`src/rtl/hyperbus_req_arbiter_pkg.sv`:
```
// Shared types and constant helpers for the hyperbus request arbiter.
package hyperbus_req_arbiter_pkg;

  // One-hot FSM encoding.
  typedef enum logic [3:0] {
    StIdle   = 4'b0001,
    StIssue  = 4'b0010,
    StRdWait = 4'b0100,
    StWrWait = 4'b1000
  } state_e;

  typedef enum logic {
    CmdRead  = 1'b0,
    CmdWrite = 1'b1
  } cmd_e;

  function automatic int unsigned max_u(input int unsigned a, input int unsigned b);
    return (a > b) ? a : b;
  endfunction

  // Width of a counter that must be able to hold cnt_max.
  function automatic int unsigned cnt_width(input int unsigned cnt_max);
    return (cnt_max < 32'd1) ? 32'd1 : $clog2(cnt_max + 32'd1);
  endfunction

endpackage

```
`src/rtl/hyperbus_req_arbiter_if.sv`:
```
// Requester-side and hyperbus_fifo-side signals of the arbiter, bundled.
interface hyperbus_req_arbiter_if #(
  parameter int unsigned NREQ       = 4,
  parameter int unsigned ADDR_WIDTH = 32,
  parameter int unsigned DATA_WIDTH = 32
);
  localparam int unsigned IdW = $clog2(NREQ);

  // Requester side
  logic [NREQ-1:0]            req_rrq;
  logic [NREQ-1:0]            req_wrq;
  logic [NREQ*ADDR_WIDTH-1:0] req_adr;
  logic [NREQ*DATA_WIDTH-1:0] req_dat;
  logic [NREQ-1:0]            req_ack;
  logic [NREQ-1:0]            req_done;
  logic [NREQ-1:0]            req_err;
  logic [DATA_WIDTH-1:0]      rdat;
  logic                       busy;
  logic [IdW-1:0]             grant_id;
  logic                       stray_rx;

  // hyperbus_fifo side
  logic                       fifo_rrq;
  logic                       fifo_wrq;
  logic [ADDR_WIDTH-1:0]      fifo_adr;
  logic [DATA_WIDTH-1:0]      fifo_tx_dat;
  logic                       fifo_tx_ready;
  logic [DATA_WIDTH-1:0]      fifo_rx_dat;
  logic                       fifo_rx_valid;

  // Arbiter view
  modport master (
    input  req_rrq, req_wrq, req_adr, req_dat,
    input  fifo_tx_ready, fifo_rx_dat, fifo_rx_valid,
    output req_ack, req_done, req_err, rdat, busy, grant_id, stray_rx,
    output fifo_rrq, fifo_wrq, fifo_adr, fifo_tx_dat
  );

  // Environment view (requesters plus FIFO)
  modport slave (
    output req_rrq, req_wrq, req_adr, req_dat,
    output fifo_tx_ready, fifo_rx_dat, fifo_rx_valid,
    input  req_ack, req_done, req_err, rdat, busy, grant_id, stray_rx,
    input  fifo_rrq, fifo_wrq, fifo_adr, fifo_tx_dat
  );

endinterface

```
`src/rtl/hyperbus_req_arbiter_rr_arb.sv`:
```
// Combinational round-robin picker: first active request at or after i_ptr, wrapping.
module hyperbus_req_arbiter_rr_arb #(
  parameter int unsigned NREQ = 4,
  parameter int unsigned IdW  = $clog2(NREQ)
) (
  input  logic [NREQ-1:0] i_req,
  input  logic [IdW-1:0]  i_ptr,
  output logic            o_valid,
  output logic [IdW-1:0]  o_idx
);

  int unsigned    w_pos;
  logic [IdW-1:0] w_cand;

  // Walk the ring starting at i_ptr; the first hit wins.
  always_comb begin
    o_valid = 1'b0;
    o_idx   = '0;
    w_pos   = 0;
    w_cand  = '0;
    for (int k = 0; k < int'(NREQ); k++) begin
      w_pos  = (32'(i_ptr) + 32'(k)) % NREQ;
      w_cand = w_pos[IdW-1:0];
      if (!o_valid && i_req[w_cand]) begin
        o_valid = 1'b1;
        o_idx   = w_cand;
      end
    end
  end

endmodule

```
`src/rtl/hyperbus_req_arbiter.sv`:
```
// Round-robin sequencer sharing one hyperbus_fifo user port among NREQ requesters.
// One transaction outstanding at a time; reports done/timeout back per requester.
module hyperbus_req_arbiter
  import hyperbus_req_arbiter_pkg::*;
#(
  parameter int unsigned NREQ       = 4,
  parameter int unsigned ADDR_WIDTH = 32,
  parameter int unsigned DATA_WIDTH = 32,
  parameter int unsigned WR_GUARD   = 4,
  parameter int unsigned TIMEOUT    = 1024
) (
  input logic                    i_clk,
  input logic                    i_rst_n,
  hyperbus_req_arbiter_if.master bus
);

  localparam int unsigned IdW     = $clog2(NREQ);
  // The counter must reach WR_GUARD even when the timeout is disabled.
  localparam int unsigned CntMaxU = max_u(TIMEOUT, WR_GUARD);
  localparam int unsigned CntW    = cnt_width(CntMaxU);
  localparam logic [CntW-1:0] CntMax   = CntW'(CntMaxU);
  localparam logic [CntW-1:0] CntGuard = CntW'(WR_GUARD);
  localparam logic [CntW-1:0] CntTmo   = CntW'(TIMEOUT);

  state_e                r_state, w_state_nxt;
  cmd_e                  r_op, w_op_nxt;
  logic [IdW-1:0]        r_ptr, w_ptr_nxt;
  logic [IdW-1:0]        r_gid, w_gid_nxt;
  logic [CntW-1:0]       r_cnt, w_cnt_nxt;
  logic [ADDR_WIDTH-1:0] r_adr, w_adr_nxt;
  logic [DATA_WIDTH-1:0] r_txdat, w_txdat_nxt;
  logic [DATA_WIDTH-1:0] r_rdat, w_rdat_nxt;
  logic [NREQ-1:0]       r_done, w_done_nxt;
  logic [NREQ-1:0]       r_err, w_err_nxt;
  logic                  r_stray, w_stray_nxt;

  logic [NREQ-1:0]       w_active;
  logic                  w_pick_vld;
  logic [IdW-1:0]        w_pick_idx;
  logic [CntW-1:0]       w_cnt_inc;
  logic                  w_timeout;
  logic [NREQ-1:0]       w_gid_oh;

  assign w_active  = bus.req_rrq | bus.req_wrq;
  assign w_cnt_inc = (r_cnt == CntMax) ? r_cnt : r_cnt + CntW'(1);
  assign w_timeout = (TIMEOUT != 0) && (r_cnt == CntTmo);
  assign w_gid_oh  = NREQ'(1) << r_gid;

  hyperbus_req_arbiter_rr_arb #(
    .NREQ (NREQ),
    .IdW  (IdW)
  ) u_rr_arb (
    .i_req   (w_active),
    .i_ptr   (r_ptr),
    .o_valid (w_pick_vld),
    .o_idx   (w_pick_idx)
  );

  // State and datapath registers, synchronous active-low reset.
  always_ff @(posedge i_clk) begin
    if (!i_rst_n) begin
      r_state <= StIdle;
      r_op    <= CmdRead;
      r_ptr   <= '0;
      r_gid   <= '0;
      r_cnt   <= '0;
      r_adr   <= '0;
      r_txdat <= '0;
      r_rdat  <= '0;
      r_done  <= '0;
      r_err   <= '0;
      r_stray <= 1'b0;
    end else begin
      r_state <= w_state_nxt;
      r_op    <= w_op_nxt;
      r_ptr   <= w_ptr_nxt;
      r_gid   <= w_gid_nxt;
      r_cnt   <= w_cnt_nxt;
      r_adr   <= w_adr_nxt;
      r_txdat <= w_txdat_nxt;
      r_rdat  <= w_rdat_nxt;
      r_done  <= w_done_nxt;
      r_err   <= w_err_nxt;
      r_stray <= w_stray_nxt;
    end
  end

  // Next-state logic: grant, issue, then wait for completion or expiry.
  always_comb begin
    w_state_nxt = r_state;
    w_op_nxt    = r_op;
    w_ptr_nxt   = r_ptr;
    w_gid_nxt   = r_gid;
    w_cnt_nxt   = w_cnt_inc;
    w_adr_nxt   = r_adr;
    w_txdat_nxt = r_txdat;
    w_rdat_nxt  = r_rdat;
    w_done_nxt  = '0;
    w_err_nxt   = '0;
    w_stray_nxt = r_stray;

    unique case (r_state)
      StIdle: begin
        // Zero while in ISSUE, so r_cnt equals cycles elapsed since ISSUE.
        w_cnt_nxt = '0;
        if (w_pick_vld && bus.fifo_tx_ready) begin
          w_state_nxt = StIssue;
          w_gid_nxt   = w_pick_idx;
          w_ptr_nxt   = (w_pick_idx == IdW'(NREQ - 1)) ? '0 : w_pick_idx + IdW'(1);
          w_op_nxt    = bus.req_rrq[w_pick_idx] ? CmdRead : CmdWrite;
          w_adr_nxt   = bus.req_adr[32'(w_pick_idx) * ADDR_WIDTH +: ADDR_WIDTH];
          w_txdat_nxt = bus.req_dat[32'(w_pick_idx) * DATA_WIDTH +: DATA_WIDTH];
        end
      end
      StIssue: begin
        w_state_nxt = (r_op == CmdRead) ? StRdWait : StWrWait;
      end
      StRdWait: begin
        // Completion takes priority over a simultaneous expiry.
        if (bus.fifo_rx_valid) begin
          w_rdat_nxt  = bus.fifo_rx_dat;
          w_done_nxt  = w_gid_oh;
          w_state_nxt = StIdle;
        end else if (w_timeout) begin
          w_err_nxt   = w_gid_oh;
          w_state_nxt = StIdle;
        end
      end
      StWrWait: begin
        // tx_ready lags the write through the CDC, so it is not trusted until the guard expires.
        if ((r_cnt >= CntGuard) && bus.fifo_tx_ready) begin
          w_done_nxt  = w_gid_oh;
          w_state_nxt = StIdle;
        end else if (w_timeout) begin
          w_err_nxt   = w_gid_oh;
          w_state_nxt = StIdle;
        end
      end
      default: begin
        w_state_nxt = StIdle;
      end
    endcase

    if (bus.fifo_rx_valid && (r_state != StRdWait)) begin
      w_stray_nxt = 1'b1;
    end
  end

  assign bus.req_ack     = (r_state == StIssue) ? w_gid_oh : '0;
  assign bus.fifo_rrq    = (r_state == StIssue) && (r_op == CmdRead);
  assign bus.fifo_wrq    = (r_state == StIssue) && (r_op == CmdWrite);
  assign bus.fifo_adr    = r_adr;
  assign bus.fifo_tx_dat = r_txdat;
  assign bus.req_done    = r_done;
  assign bus.req_err     = r_err;
  assign bus.rdat        = r_rdat;
  assign bus.busy        = (r_state != StIdle);
  assign bus.grant_id    = r_gid;
  assign bus.stray_rx    = r_stray;

endmodule
```
`src/flat_wrapper.sv`:
```
// flat-port wrapper written by rule: the top's interface ports become plain ports
module hyperbus_req_arbiter_flat import hyperbus_req_arbiter_pkg::*;
#(
  parameter int unsigned NREQ       = 4,
  parameter int unsigned ADDR_WIDTH = 32,
  parameter int unsigned DATA_WIDTH = 32,
  parameter int unsigned WR_GUARD   = 4,
  parameter int unsigned TIMEOUT    = 1024
)
  (i_clk, i_rst_n, bus_req_rrq, bus_req_wrq, bus_req_adr, bus_req_dat, bus_fifo_tx_ready, bus_fifo_rx_dat, bus_fifo_rx_valid, bus_req_ack, bus_req_done, bus_req_err, bus_rdat, bus_busy, bus_grant_id, bus_stray_rx, bus_fifo_rrq, bus_fifo_wrq, bus_fifo_adr, bus_fifo_tx_dat);
  hyperbus_req_arbiter_if #(.NREQ(NREQ), .ADDR_WIDTH(ADDR_WIDTH), .DATA_WIDTH(DATA_WIDTH)) bus_i ();
  input logic i_clk;
  input logic i_rst_n;
  input wire logic [$bits(bus_i.req_rrq)-1:0] bus_req_rrq;
  input wire logic [$bits(bus_i.req_wrq)-1:0] bus_req_wrq;
  input wire logic [$bits(bus_i.req_adr)-1:0] bus_req_adr;
  input wire logic [$bits(bus_i.req_dat)-1:0] bus_req_dat;
  input wire logic [$bits(bus_i.fifo_tx_ready)-1:0] bus_fifo_tx_ready;
  input wire logic [$bits(bus_i.fifo_rx_dat)-1:0] bus_fifo_rx_dat;
  input wire logic [$bits(bus_i.fifo_rx_valid)-1:0] bus_fifo_rx_valid;
  output wire logic [$bits(bus_i.req_ack)-1:0] bus_req_ack;
  output wire logic [$bits(bus_i.req_done)-1:0] bus_req_done;
  output wire logic [$bits(bus_i.req_err)-1:0] bus_req_err;
  output wire logic [$bits(bus_i.rdat)-1:0] bus_rdat;
  output wire logic [$bits(bus_i.busy)-1:0] bus_busy;
  output wire logic [$bits(bus_i.grant_id)-1:0] bus_grant_id;
  output wire logic [$bits(bus_i.stray_rx)-1:0] bus_stray_rx;
  output wire logic [$bits(bus_i.fifo_rrq)-1:0] bus_fifo_rrq;
  output wire logic [$bits(bus_i.fifo_wrq)-1:0] bus_fifo_wrq;
  output wire logic [$bits(bus_i.fifo_adr)-1:0] bus_fifo_adr;
  output wire logic [$bits(bus_i.fifo_tx_dat)-1:0] bus_fifo_tx_dat;
  assign bus_i.req_rrq = bus_req_rrq;
  assign bus_i.req_wrq = bus_req_wrq;
  assign bus_i.req_adr = bus_req_adr;
  assign bus_i.req_dat = bus_req_dat;
  assign bus_i.fifo_tx_ready = bus_fifo_tx_ready;
  assign bus_i.fifo_rx_dat = bus_fifo_rx_dat;
  assign bus_i.fifo_rx_valid = bus_fifo_rx_valid;
  assign bus_req_ack = bus_i.req_ack;
  assign bus_req_done = bus_i.req_done;
  assign bus_req_err = bus_i.req_err;
  assign bus_rdat = bus_i.rdat;
  assign bus_busy = bus_i.busy;
  assign bus_grant_id = bus_i.grant_id;
  assign bus_stray_rx = bus_i.stray_rx;
  assign bus_fifo_rrq = bus_i.fifo_rrq;
  assign bus_fifo_wrq = bus_i.fifo_wrq;
  assign bus_fifo_adr = bus_i.fifo_adr;
  assign bus_fifo_tx_dat = bus_i.fifo_tx_dat;
  hyperbus_req_arbiter #(.NREQ(NREQ), .ADDR_WIDTH(ADDR_WIDTH), .DATA_WIDTH(DATA_WIDTH), .WR_GUARD(WR_GUARD), .TIMEOUT(TIMEOUT)) u_core (.i_clk(i_clk), .i_rst_n(i_rst_n), .bus(bus_i));
endmodule
```
`config.mk`:
```
export PLATFORM = asap7
export DESIGN_NAME = hyperbus_req_arbiter_flat
export DESIGN_NICKNAME = d
export VERILOG_FILES = /design/src/rtl/hyperbus_req_arbiter_pkg.sv /design/src/rtl/hyperbus_req_arbiter_if.sv /design/src/rtl/hyperbus_req_arbiter_rr_arb.sv /design/src/rtl/hyperbus_req_arbiter.sv /design/src/flat_wrapper.sv
export SDC_FILE = /design/constraint.sdc
export NUM_CORES = 1
export LEC_CHECK = 0
export ABC_AREA = 1
export BUFFER_PORTS_ARGS = -buffer_cell BUFx2_ASAP7_75t_R
export CAP_MARGIN = 20
export CORE_AREA = 0.8 0.8 17.9 18.1
export CORNER = TC
export DETAILED_ROUTE_END_ITERATION = 8
export DIE_AREA = 0 0 18.7 18.9
export PLACE_DENSITY = 0.78
export SLEW_MARGIN = 40
export SYNTH_ARGS = -nofsm -noshare
export SYNTH_HDL_FRONTEND = slang
export SYNTH_SLANG_ARGS = --single-unit
```
`constraint.sdc`:
```
# times in ps, capacitances in fF
create_clock -name i_clk -period 330 [get_ports i_clk]
set_clock_uncertainty 5 [all_clocks]
set_input_delay 33 -clock i_clk [delete_from_list [all_inputs] [get_ports i_clk]]
set_output_delay 33 -clock i_clk [all_outputs]
set_load 1 [all_outputs]
```
## Word-level counts from Yosys, hierarchy flattened

Index checks and enable logic that the tools add are counted.
Widths: inputs -> output; s select.

| word-level totals | value |
|---|---|
| output and inout port bits | 114 |
| register bits after elaboration | 125 |
| input bits | 300 |

| cells by class | value |
|---|---|
| mux-type cells | 34 |
| reduce and logical (&&, ||, !) cells | 14 |
| $lt $le $gt $ge | 6 |
| bitwise gates (word level) | 3 |
| shift operators | 3 |
| eq/ne operators | 9 |
| $add $sub $neg | 5 |

Operator list:

| operator | number |
|---|---|
| $shiftx 128x8->32 | 2 |
| $mux 4 | 11 |
| $pmux 4 s2 | 2 |
| $pmux 4 s4 | 1 |
| $lt 2x3->1 const B | 5 |
| $add 11x1->11 const B | 1 |
| $eq 11x11->1 const B | 1 |
| $ge 11x3->1 const B | 1 |
| $bmux 1 s2 | 5 |
| $mux 1 | 10 |
| $mux 2 | 5 |
| $logic_and 1x1->1 | 8 |
| $add 2x1->2 const B | 2 |
| $add 2x2->2 const B | 2 |
| $eq 4x1->1 const B | 1 |
| $eq 4x2->1 const B | 1 |
| $eq 4x3->1 const B | 1 |
| $eq 4x4->1 const B | 1 |
| $ne 4x1->1 const B | 1 |
| $ne 4x3->1 const B | 1 |
| $or 4x4->4 | 1 |
| $reduce_and 2->1 | 2 |
| $shl 1x2->4 const A | 1 |
| $logic_not 1->1 | 3 |
| other kinds (4) | 5 |

## Longest topological paths before layout

Gate-level depths: netlist of run 1.

| depth | value |
|---|---|
| word-level depth | 16 |
| gate-level depth with buffers | 16 |
| gate-level depth less buffers | 13 |

## Cells and area by module

Synthesis of run 1 repeated with hierarchy kept, for this count alone.

| unflattened totals | value |
|---|---|
| cells, all modules | 1015 |
| area total of the unflattened synthesis | 117.354 um^2 |

By module, submodules not included:

| module | times used | cells an instance | area an instance (um^2) |
|---|---|---|---|
| hyperbus_req_arbiter | 1 | 967 | 111.770 |
| hyperbus_req_arbiter_rr_arb | 1 | 48 | 5.584 |

## Least setup slack after synthesis of run 1

OpenSTA, ideal clock, no wires.

| timing | value |
|---|---|
| path type | register to register |
| start point | register u_core.r_ptr[0] |
| end point | register u_core.r_adr[12] (netlist: u_core.bus.fifo_adr[12]) |
| clock period less this slack | 357.8 ps |
| setup time | 18.2 ps |
| path buffers | 3 |
| data required time | 306.8 ps |
| arrival time | 334.6 ps |
| path slack | -27.8 ps |
| cell stages (with the launch flop) | 15 |
| path through | DFFHQNx1 > BUFx12f > INVx8 > OAI21x1 > NAND2x1 > NOR2x2 > AOI21x1 > AOI21x1 > OAI21x1 > BUFx6f > INVx6 > NAND2x2 > BUFx6f > OAI21x1 > NOR2x2 |

| between the ends | value |
|---|---|
| cells in the longest elaborated chain, start to end | 14 |
| elaborated cells on any way between the ends | 28 |
| those cells by class | add/sub (3); shift (1); mux (16); reduce/logical (8) |

Ends and longest elaborated chain:

| what | line | source |
|---|---|---|
| start, declared | hyperbus_req_arbiter.sv:27 | `logic [IdW-1:0] r_ptr, w_ptr_nxt;` |
| start signal, assigned | hyperbus_req_arbiter.sv:76 | `r_ptr <= w_ptr_nxt;` |
| parallel branches: the longest is 14 deep, another holds $add 2x1->2 | n/a |  |
| end signal, assigned | hyperbus_req_arbiter.sv:79 | `r_adr <= w_adr_nxt;` |
| end, declared | hyperbus_req_arbiter.sv:30 | `logic [ADDR_WIDTH-1:0] r_adr, w_adr_nxt;` |

Several ways; the timed one is not identified. The select of a mux whose other input is x is not followed.
A chain may end at the register's enable or synchronous reset.

## Worst setup path after layout of run 1

| timing | value |
|---|---|
| start point | register u_core.r_ptr[0] |
| end point | register u_core.r_adr[17] (netlist: u_core.bus.fifo_adr[17]) |

Same word-level chain as after synthesis.

==> flow_summary.ini, run 1 <==
[placement]
port_buffers = 413
gp_congestion = 0.607
place_inst = 1682
dpl.hpwl_um = 2860

[worst_setup_path]
cp_top_family = simple AND/OR/NAND/NOR gates
startpoint = u_core.r_ptr[0]
critPathRequiredTime_ps = 402
cp_slowest_stage_delay_ps = 53
r2r_end = u_core.bus.fifo_adr[17]
reg2reg_slack_ps = -39
arrival_ps = 441
worst-path-buf-inv = 3
cp-start-kind = flip-flop
cpMaxStageDelayCell = DFFHQNx1
critical_path_class = flip-flop to flip-flop
crit_path_end_kind = flip-flop
rr_worst_depth = 13
reg2reg_from = u_core.r_ptr[0]
critPathMaxFanout = 33
path_cells = BUFx6f -> INVx8 -> OAI21x1 -> NAND2x1 -> NOR2x2 -> AOI21x1 -> NOR2x1 -> NOR2x1 -> NOR2x1 -> BUFx10 -> NAND2x1 -> AND3x2 -> NOR2x2
path_common_cell = NOR2x1
crit_end = u_core.bus.fifo_adr[17]
critical_path_depth = 13

[power]
p_leak_uw = 0.196
power_density_nw_per_um2 = 12800
peakVddDrop_mv = 4.45
finalPower_uw = 2700

[flow_run]
cap_violations = 0

[cts]
clkSinkCount = 125
clkLatencyLatePin_ps = 84
clkTransAtPathRegs_ps = 17
cts_tree = done
numCtsBuffers = 17
cts_buffer_depth = 2
clockRootBuffer = BUFx4
cts_max_level = 4

[route]
vias_per_cell = 6.66
wl_m3_um = 2350
wl_m4_um = 519
post-route-drc-count = 0
vias = 14200
avgRoutedWirePerCell_um = 2.15
topRoutingLayerUsed = M5
m2Wirelength_um = 1380
first_iter_violations = 235
drt_first_pass_iters = 4
ant_nets = 0
finalWirelength_um = 4600

[timing]
setup_ws_ps = -39.3
rsz0062_at_grt = yes
slew_headroom_pct = 37.3
min_period_ps = 369
hold_violations = 0
final_max_slew_viol_count = 0
period_share_pct = 112
setup_viol = 66
worstMarginPinSlew_ps = 201
max_freq_mhz = 2710
tns_ps = -1969

[logic_synthesis]
yosysUniqueCellTypes = 35
ys_warn_count = 1
synth-seq-cells = 125
synth_area_um2 = 132
synth-async-reset-ratio_pct = 0
ys_seq_area_share_pct = 27.7
postSynthCellCount = 1133
syn-num-nets = 1433
syn_avg_cell_area_um2 = 0.116
synth_ff_type = DFFHQNx1

[finish]
finalNonFillerCells = 2139
nets = 2298
drive_gt1_share_pct = 54.4
diodes = 0
layout-area-overhead-vs-synth_pct = 59.8

[worst_hold_path]
min_path_type = primary input to flip-flop

[outcome]
violations = negative setup slack
status = finished with violations

[floorplan]
num_rows = 64
io_pins = 414
start_util_pct = 44.7
die_w_um = 18.7
die-area_um2 = 353
core_region_area_um2 = 295
fp.dieH_um = 18.9

[grt]
grt_max_degree = 76
grt_pass1_vias = 14000
grtUsageTotal_pct = 14.9
grt_pass1_wl_um = 6750
grt_overflow_total = 0
tightest hold or removal path, stage by stage:
cell and delay (ps):
BUFx2 15, BUFx2 17, INVx1 9, OAI21x1 11
OAI21x1 12, NOR2x1 8
worst min path at each step:
stage	from	endpoint	cells past startpoint
floorplan	bus_req_rrq[1]	u_core.r_op	3
global placement	u_core.r_cnt[0]	u_core.r_cnt[0]	1
detailed placement	u_core.bus.fifo_adr[31]	u_core.bus.fifo_adr[31]	2
CTS	bus_req_adr[93]	u_core.bus.fifo_adr[29]	5
global route	bus_fifo_tx_ready	u_core.r_state[3]	4
finish	bus_req_dat[62]	u_core.bus.fifo_tx_dat[30]	6
metal layers:
layer | up-vias | global-route usage, %
M1 | 5393 | -
M5 | 0 | 6.41
M6 | 0 | 0
M2 | 7286 | 29.4
M4 | 348 | 4.77
M7 | - | 0
M3 | 1218 | 32.0
cell type report:
| type | instances | area, um2 |
|---|---|---|
| clock buffers | 19 | 4.24 |
| repair buffers | 929 | 73.0 |
| clock inverters | 13 | 2.83 |
| inverters | 168 | 7.61 |
| multi-input cells | 757 | 82.6 |
| well taps | 128 | 3.73 |
| fillers | 1183 | 84.3 |
| flip-flops and latches | 125 | 36.5 |
cells in the mapped netlist (2+ instances only):
cell	n	area (um2)
OR4x1	5	0.510
AND3x1	65	5.69
NOR2x1	53	4.64
NOR2x2	8	1.17
AOI21x1	50	5.83
BUFx2	42	3.06
AND4x1	2	0.204
OA21x2	5	0.510
NAND3x1	75	12.0
BUFx4	2	0.204
OAI21x1	160	18.7
AND2x4	2	0.292
NAND2x2	3	0.437
AND3x2	6	0.612
AND2x2	49	4.29
BUFx3	31	2.71
BUFx6f	6	0.875
INVx1	165	7.22
OA211x2	32	3.73
NOR3x1	5	0.802
DFFHQNx1	125	36.5
NAND2x1	168	14.7
OR3x1	13	1.14
AO21x1	50	4.37
sequential cells by signal (all words and copies together), names as in the netlist:
signal	count
u_core.bus.req_err	4
u_core.bus.fifo_adr	32
u_core.bus.stray_rx	1
u_core.r_op	1
u_core.bus.fifo_tx_dat	32
u_core.r_cnt	11
u_core.bus.grant_id	2
u_core.bus.rdat	32
u_core.r_state	4
u_core.bus.req_done	4
u_core.r_ptr	2
per-stage QoR:
step	area [um2]	hold slack [ps]	setup WS [ps]	util [%]
final	211	2.82	-39.3	71.4
after detailed placement	169	61.6	-33.0	57.4
after global routing	211	0.0251	-50.4	71.4
after CTS	203	-13.8	-25.7	68.9
after floorplan	134	43.5	-25.5	-
after global placement	169	61.1	-27.5	57.4
report_power, final:
part | leakage [uW] | internal [uW] | switching [uW]
clock network | 0.00856 | 303 | 247
registers | 0.0278 | 563 | 24.2
logic | 0.160 | 675 | 889
total | 0.196 | 1540 | 1160
timing repair:
action                                  4_1_cts  5_1_grt
pin swaps                                     2        4
setup buffers                                 4        3
hold buffers                                344       73
endpoints found under the setup margin       69       69
cloned                                        0        1
hold endpoints to repair                     98       64
resized for setup                            16       16
cell usage in the layout (no fill, tap or decap), types with 11 or more instances in the layout:
cell type,n
BUFx6f,37
NAND3x2,12
OR3x1,13
BUFx3,52
INVx1,164
DFFHQNx1,125
NAND2x2,11
BUFx10,18
OA211x2,32
OAI21x1,160
NOR2x1,52
NAND2x1,160
AOI21x1,50
AND3x1,65
NAND3x1,63
BUFx2,830
AO21x1,50
AND2x2,49
kinds of logic after synthesis:
kind of cell | share of synthesized area [%]
AOI/OAI and AO/OA | 25.5
xor gates and xnor gates | 0.243
buffers and inverters | 11.2
DFF | 27.7
and+or+nand+nor | 35.4
No activity file was read; power rests on OpenSTA's default activity.
==> inputs of run 2 (changes only) <==
- CTS_BUF_LIST: not set -> BUFx16f_ASAP7_75t_R
==> flow_summary.ini, run 2 (synthesis gave the netlist of run 1 again) <==
[worst_setup_path]
critical_path_class = flip-flop to flip-flop
critPathRequiredTime_ps = 366
critPathMaxFanout = 8
r2r_end = u_core.bus.fifo_tx_dat[26]
crit_path_end_kind = flip-flop
rr_worst_depth = 14
crit_end = u_core.bus.fifo_tx_dat[26]
reg2reg_slack_ps = -37
startpoint = u_core.r_ptr[0]
reg2reg_from = u_core.r_ptr[0]
arrival_ps = 403
cp-start-kind = flip-flop

[power]
finalPower_uw = 2840
peakVddDrop_mv = 6.59
swShare_pct = 40.5
power_density_nw_per_um2 = 15200
seqPwrFrac_pct = 20.8
p_switching_uw = 1150
clkPwrFrac_pct = 24.5
p_comb_share_pct = 54.7
cellInternalPower_uw = 1690
p_leak_uw = 0.179

[outcome]
violations = negative setup slack
status = finished with violations

[finish]
multi_input_area_um2 = 81.8
drive_gt1_share_pct = 43.9
nets = 1926
layout_commonest_cell = BUFx2
diodes = 0
fillerInstances = 1496
layout-area-overhead-vs-synth_pct = 41.6
seq_area_um2 = 36.5
layout_common_cells = BUFx2 (443), INVx1 (164), OAI21x1 (160)

[cts]
clkSinkCount = 125
numCtsBuffers = 17
cts_max_level = 4
clkLatencyLatePin_ps = 60
clkTransAtPathRegs_ps = 12
clockRootBuffer = BUFx16f
cts_tree = done
cts_buffer_depth = 2

[route]
drt_first_pass_iters = 5
post-route-drc-count = 0
topRoutingLayerUsed = M5
first_iter_violations = 186
ant_nets = 0
vias = 11800
vias_per_cell = 6.67
avgRoutedWirePerCell_um = 2.10
finalWirelength_um = 3710
wl_m3_um = 1760
m2Wirelength_um = 1270
wl_m4_um = 412

[timing]
final_max_slew_viol_count = 0
max_freq_mhz = 2720
hold_violations = 0
rsz0062_at_grt = yes
tns_ps = -1877
slew_headroom_pct = 55.6
setup_ws_ps = -37.0
min_period_ps = 367
setup_viol = 66
worstMarginPinSlew_ps = 142
hold_ws_ps = 2.16
period_share_pct = 111

[placement]
pre_cts_ws_ps = -33.0
dpl.hpwl_um = 2860
port_buffers = 413
gp_congestion = 0.607

[grt]
grt_max_degree = 76
grt_pass1_vias = 11700
grt_pass1_wl_um = 5600
grtUsageTotal_pct = 12.3
grt_overflow_total = 0

[floorplan]
num_rows = 64
core_region_area_um2 = 295
io_pins = 414
die_w_um = 18.7
start_util_pct = 44.7
die-area_um2 = 353
fp.dieH_um = 18.9

[flow_run]
cap_violations = 0

[worst_hold_path]
min_path_type = primary input to flip-flop
## run 2: worst min path at each step
stage | start | to | cells after the start
3_3_place_gp | u_core.r_cnt[0] | u_core.r_cnt[0] | 1
4_1_cts | bus_fifo_rx_dat[28] | u_core.bus.rdat[28] | 2
3_5_place_dp | u_core.bus.fifo_adr[31] | u_core.bus.fifo_adr[31] | 2
2_1_floorplan | bus_req_rrq[1] | u_core.r_op | 3
5_1_grt | bus_fifo_rx_dat[28] | u_core.bus.rdat[28] | 2
6_report | bus_fifo_rx_dat[28] | u_core.bus.rdat[28] | 2
## run 2: repair_timing
action | 4_1_cts | 5_1_grt
pin swaps | 2 | 11
setup endpoints to repair | 69 | 69
resized for setup | 27 | 34
hold endpoints to repair | 28 | 2
hold buffers | 28 | 2
setup buffers | 5 | 10
cloned | 1 | 7
## run 2: per-layer routing
metal / up-vias / track usage (%)
M2: 6014 / 25.9
M1: 4656 / -
M6: 0 / 0
M4: 289 / 4.81
M5: 0 / 5.61
M3: 826 / 24.1
M7: - / 0
## run 2: through the flow
stage / cell area [um2] / cells / utilization, %
global route: 187 / 1767 / 63.3
CTS: 183 / 1748 / 62.1
finish: 187 / 1767 / 63.3
detailed placement: 169 / 1682 / 57.4
global placement: 169 / 1682 / 57.4
floorplan: 134 / 1133 / -
## run 2: power by group through the flow
stage | sequential (uW) | clock [uW] | combinational, uW
2_1_floorplan | 599 | 0 | 1050
3_3_place_gp | 602 | 0 | 1350
3_5_place_dp | 602 | 0 | 1360
4_1_cts | 590 | 700 | 1440
5_1_grt | 592 | 716 | 1620
6_report | 589 | 696 | 1550
## run 2: area by class of cell
class                           instances  share of cell area (%)
Inverter                              168                    4.08
Sequential cell                       125                    19.5
Clock buffer                           19                    3.27
Tap cell                              128                    2.00
Clock inverter                         13                    1.52
Multi-Input combinational cell        757                    43.8
Timing Repair Buffer                  557                    25.8
## run 2: worst max-delay path, stage by stage, from the launching register on
cell,delay (ps)
DFFHQNx1,53
BUFx6f,27
BUFx3,21
OAI21x1,15
NAND2x1,23
NAND2x1,17
NAND2x2,24
AOI21x1,15
NOR2x1,22
BUFx3,33
BUFx4f,29
OAI21x1,14
NAND2x1,17
AOI21x1,12
OAI21x1,14
==> inputs of run 3 (changes only) <==
- ABC_CLOCK_PERIOD_IN_PS: not set -> 330
- SKIP_LAST_GASP: not set -> 1
==> flow_summary.ini, run 3 (synthesis gave the netlist of run 1 again) <==
[worst_setup_path]
arrival_ps = 404
path_cells = BUFx6f -> BUFx3 -> OAI21x1 -> NAND2x1 -> NAND2x1 -> NAND2x2 -> AOI21x1 -> NOR2x1 -> BUFx3 -> BUFx4f -> OAI21x1 -> NAND2x1 -> AOI21x1 -> OAI21x1
rr_worst_depth = 14
cp_slowest_stage_delay_ps = 53
critPathMaxFanout = 8
reg2reg_slack_ps = -38
critPathRequiredTime_ps = 366
cp_top_family = buffers and inverters
worst-path-buf-inv = 4
critical_path_class = flip-flop to flip-flop
crit_path_end_kind = flip-flop
cpMaxStageDelayCell = DFFHQNx1
cp-start-kind = flip-flop
reg2reg_from = u_core.r_ptr[0]
r2r_end = u_core.bus.fifo_tx_dat[26]

[cts]
clkLatencyLatePin_ps = 60
clkSinkCount = 125
numCtsBuffers = 17
cts_buffer_depth = 2
clockRootBuffer = BUFx16f
cts_tree = done
cts_max_level = 4
clkTransAtPathRegs_ps = 13

[grt]
grt_pass1_vias = 11700
grt_max_degree = 76
grtUsageTotal_pct = 12.3
grt_pass1_wl_um = 5590
grt_overflow_total = 0

[power]
swShare_pct = 40.6
seqPwrFrac_pct = 20.9
finalPower_uw = 2820
p_leak_uw = 0.178
clkPwrFrac_pct = 24.7
p_comb_share_pct = 54.4
cellInternalPower_uw = 1670
power_density_nw_per_um2 = 15100
peakVddDrop_mv = 6.54
p_switching_uw = 1140

[placement]
place_inst = 1682
placed_cell_area_um2 = 169
dpl.hpwl_um = 2860
port_buffers = 413
gp_congestion = 0.607

[route]
wl_m4_um = 413
m2Wirelength_um = 1270
ant_nets = 0
first_iter_violations = 193
wl_m3_um = 1750
avgRoutedWirePerCell_um = 2.09
finalWirelength_um = 3700
vias = 11800
drt_first_pass_iters = 4
vias_per_cell = 6.70
post-route-drc-count = 0

[worst_hold_path]
whs_endpoint = u_core.bus.rdat[28]
min_path_type = primary input to flip-flop
hold_path_depth = 2
hp-start = bus_fifo_rx_dat[28]

[finish]
drive_gt1_share_pct = 43.8
diodes = 0
nets = 1925
final_cell_area_um2 = 186
layout-area-overhead-vs-synth_pct = 41.1
utilization_pct = 63.1
finalNonFillerCells = 1766
layout_commonest_cell = BUFx2
layout_common_cells = BUFx2 (443), INVx1 (164), OAI21x1 (160)

[outcome]
status = finished with violations
violations = negative setup slack

[timing]
max_freq_mhz = 2720
hold_violations = 0
worstMarginPinSlew_ps = 172
period_share_pct = 111
setup_ws_ps = -37.7
min_period_ps = 368
final_max_slew_viol_count = 0
slew_headroom_pct = 46.2
setup_viol = 67
rsz0062_at_grt = yes

[floorplan]
start_util_pct = 44.7
die_w_um = 18.7
core_region_area_um2 = 295
io_pins = 414
die-area_um2 = 353
fp.dieH_um = 18.9
num_rows = 64

[flow_run]
cap_violations = 0
-- run 3: cell types whose count changed in the layout (fill, tap and decap cells not counted) --
cell | before | now
NOR2x2 | 11 | 10
NOR2x1 | 50 | 51
BUFx12f | 15 | 12
BUFx6f | 40 | 42
-- run 3: stage by stage --
stage	setup TNS (ps)	setup slack, ps	hold slack, ps
finish	-1837	-37.7	2.10
global route	-2759	-49.1	0.313
CTS	-1383	-27.2	0.0690
detailed placement	-1989	-33.0	61.6
global placement	-1602	-27.5	61.1
floorplan	-1266	-25.5	43.5
-- run 3: worst max-delay path by stage --
stage / slack (ps) / endpoint / start / cells after the start
after global routing: -49 / u_core.bus.fifo_adr[20] / u_core.r_ptr[0] / 14
after detailed placement: -33 / u_core.bus.fifo_tx_dat[30] / u_core.r_ptr[0] / 13
after floorplan: -26 / u_core.bus.fifo_adr[12] / u_core.r_ptr[0] / 14
final: -38 / u_core.bus.fifo_tx_dat[26] / u_core.r_ptr[0] / 14
after CTS: -27 / u_core.bus.fifo_tx_dat[16] / u_core.r_ptr[0] / 14
after global placement: -28 / u_core.bus.fifo_adr[30] / u_core.r_ptr[0] / 11
-- run 3: power groups by stage --
stage | clock network, uW | logic (uW) | registers [uW]
6_report | 695 | 1530 | 589
2_1_floorplan | 0 | 1050 | 599
3_3_place_gp | 0 | 1350 | 602
4_1_cts | 700 | 1430 | 590
3_5_place_dp | 0 | 1360 | 602
5_1_grt | 716 | 1600 | 592
-- run 3: area by class of cell --
class / count / area, um2
clock buffers: 19 / 6.09
fillers: 1511 / 109
well taps: 128 / 3.73
flip-flops and latches: 125 / 36.5
inverters: 168 / 7.61
clock inverters: 13 / 2.83
repair buffers: 556 / 47.5
multi-input cells: 757 / 81.7
-- run 3: what timing repair did --
action,4_1_cts,5_1_grt
endpoints found under the setup margin,69,69
resized for setup,24,31
cloned,1,7
setup buffers,5,9
hold buffers,28,2
hold endpoints to repair,28,2
pin swaps,2,11
-- run 3: per-layer routing --
metal  vias to the layer above  part of all wire (%)  GRT usage, %
M1                        4655                     -             -
M2                        6024                    34          25.8
M6                           0                     0             0
M4                         276                    11          4.81
M3                         881                    47          24.1
M5                           0                   7.3          5.60
M7                           -                     0             0
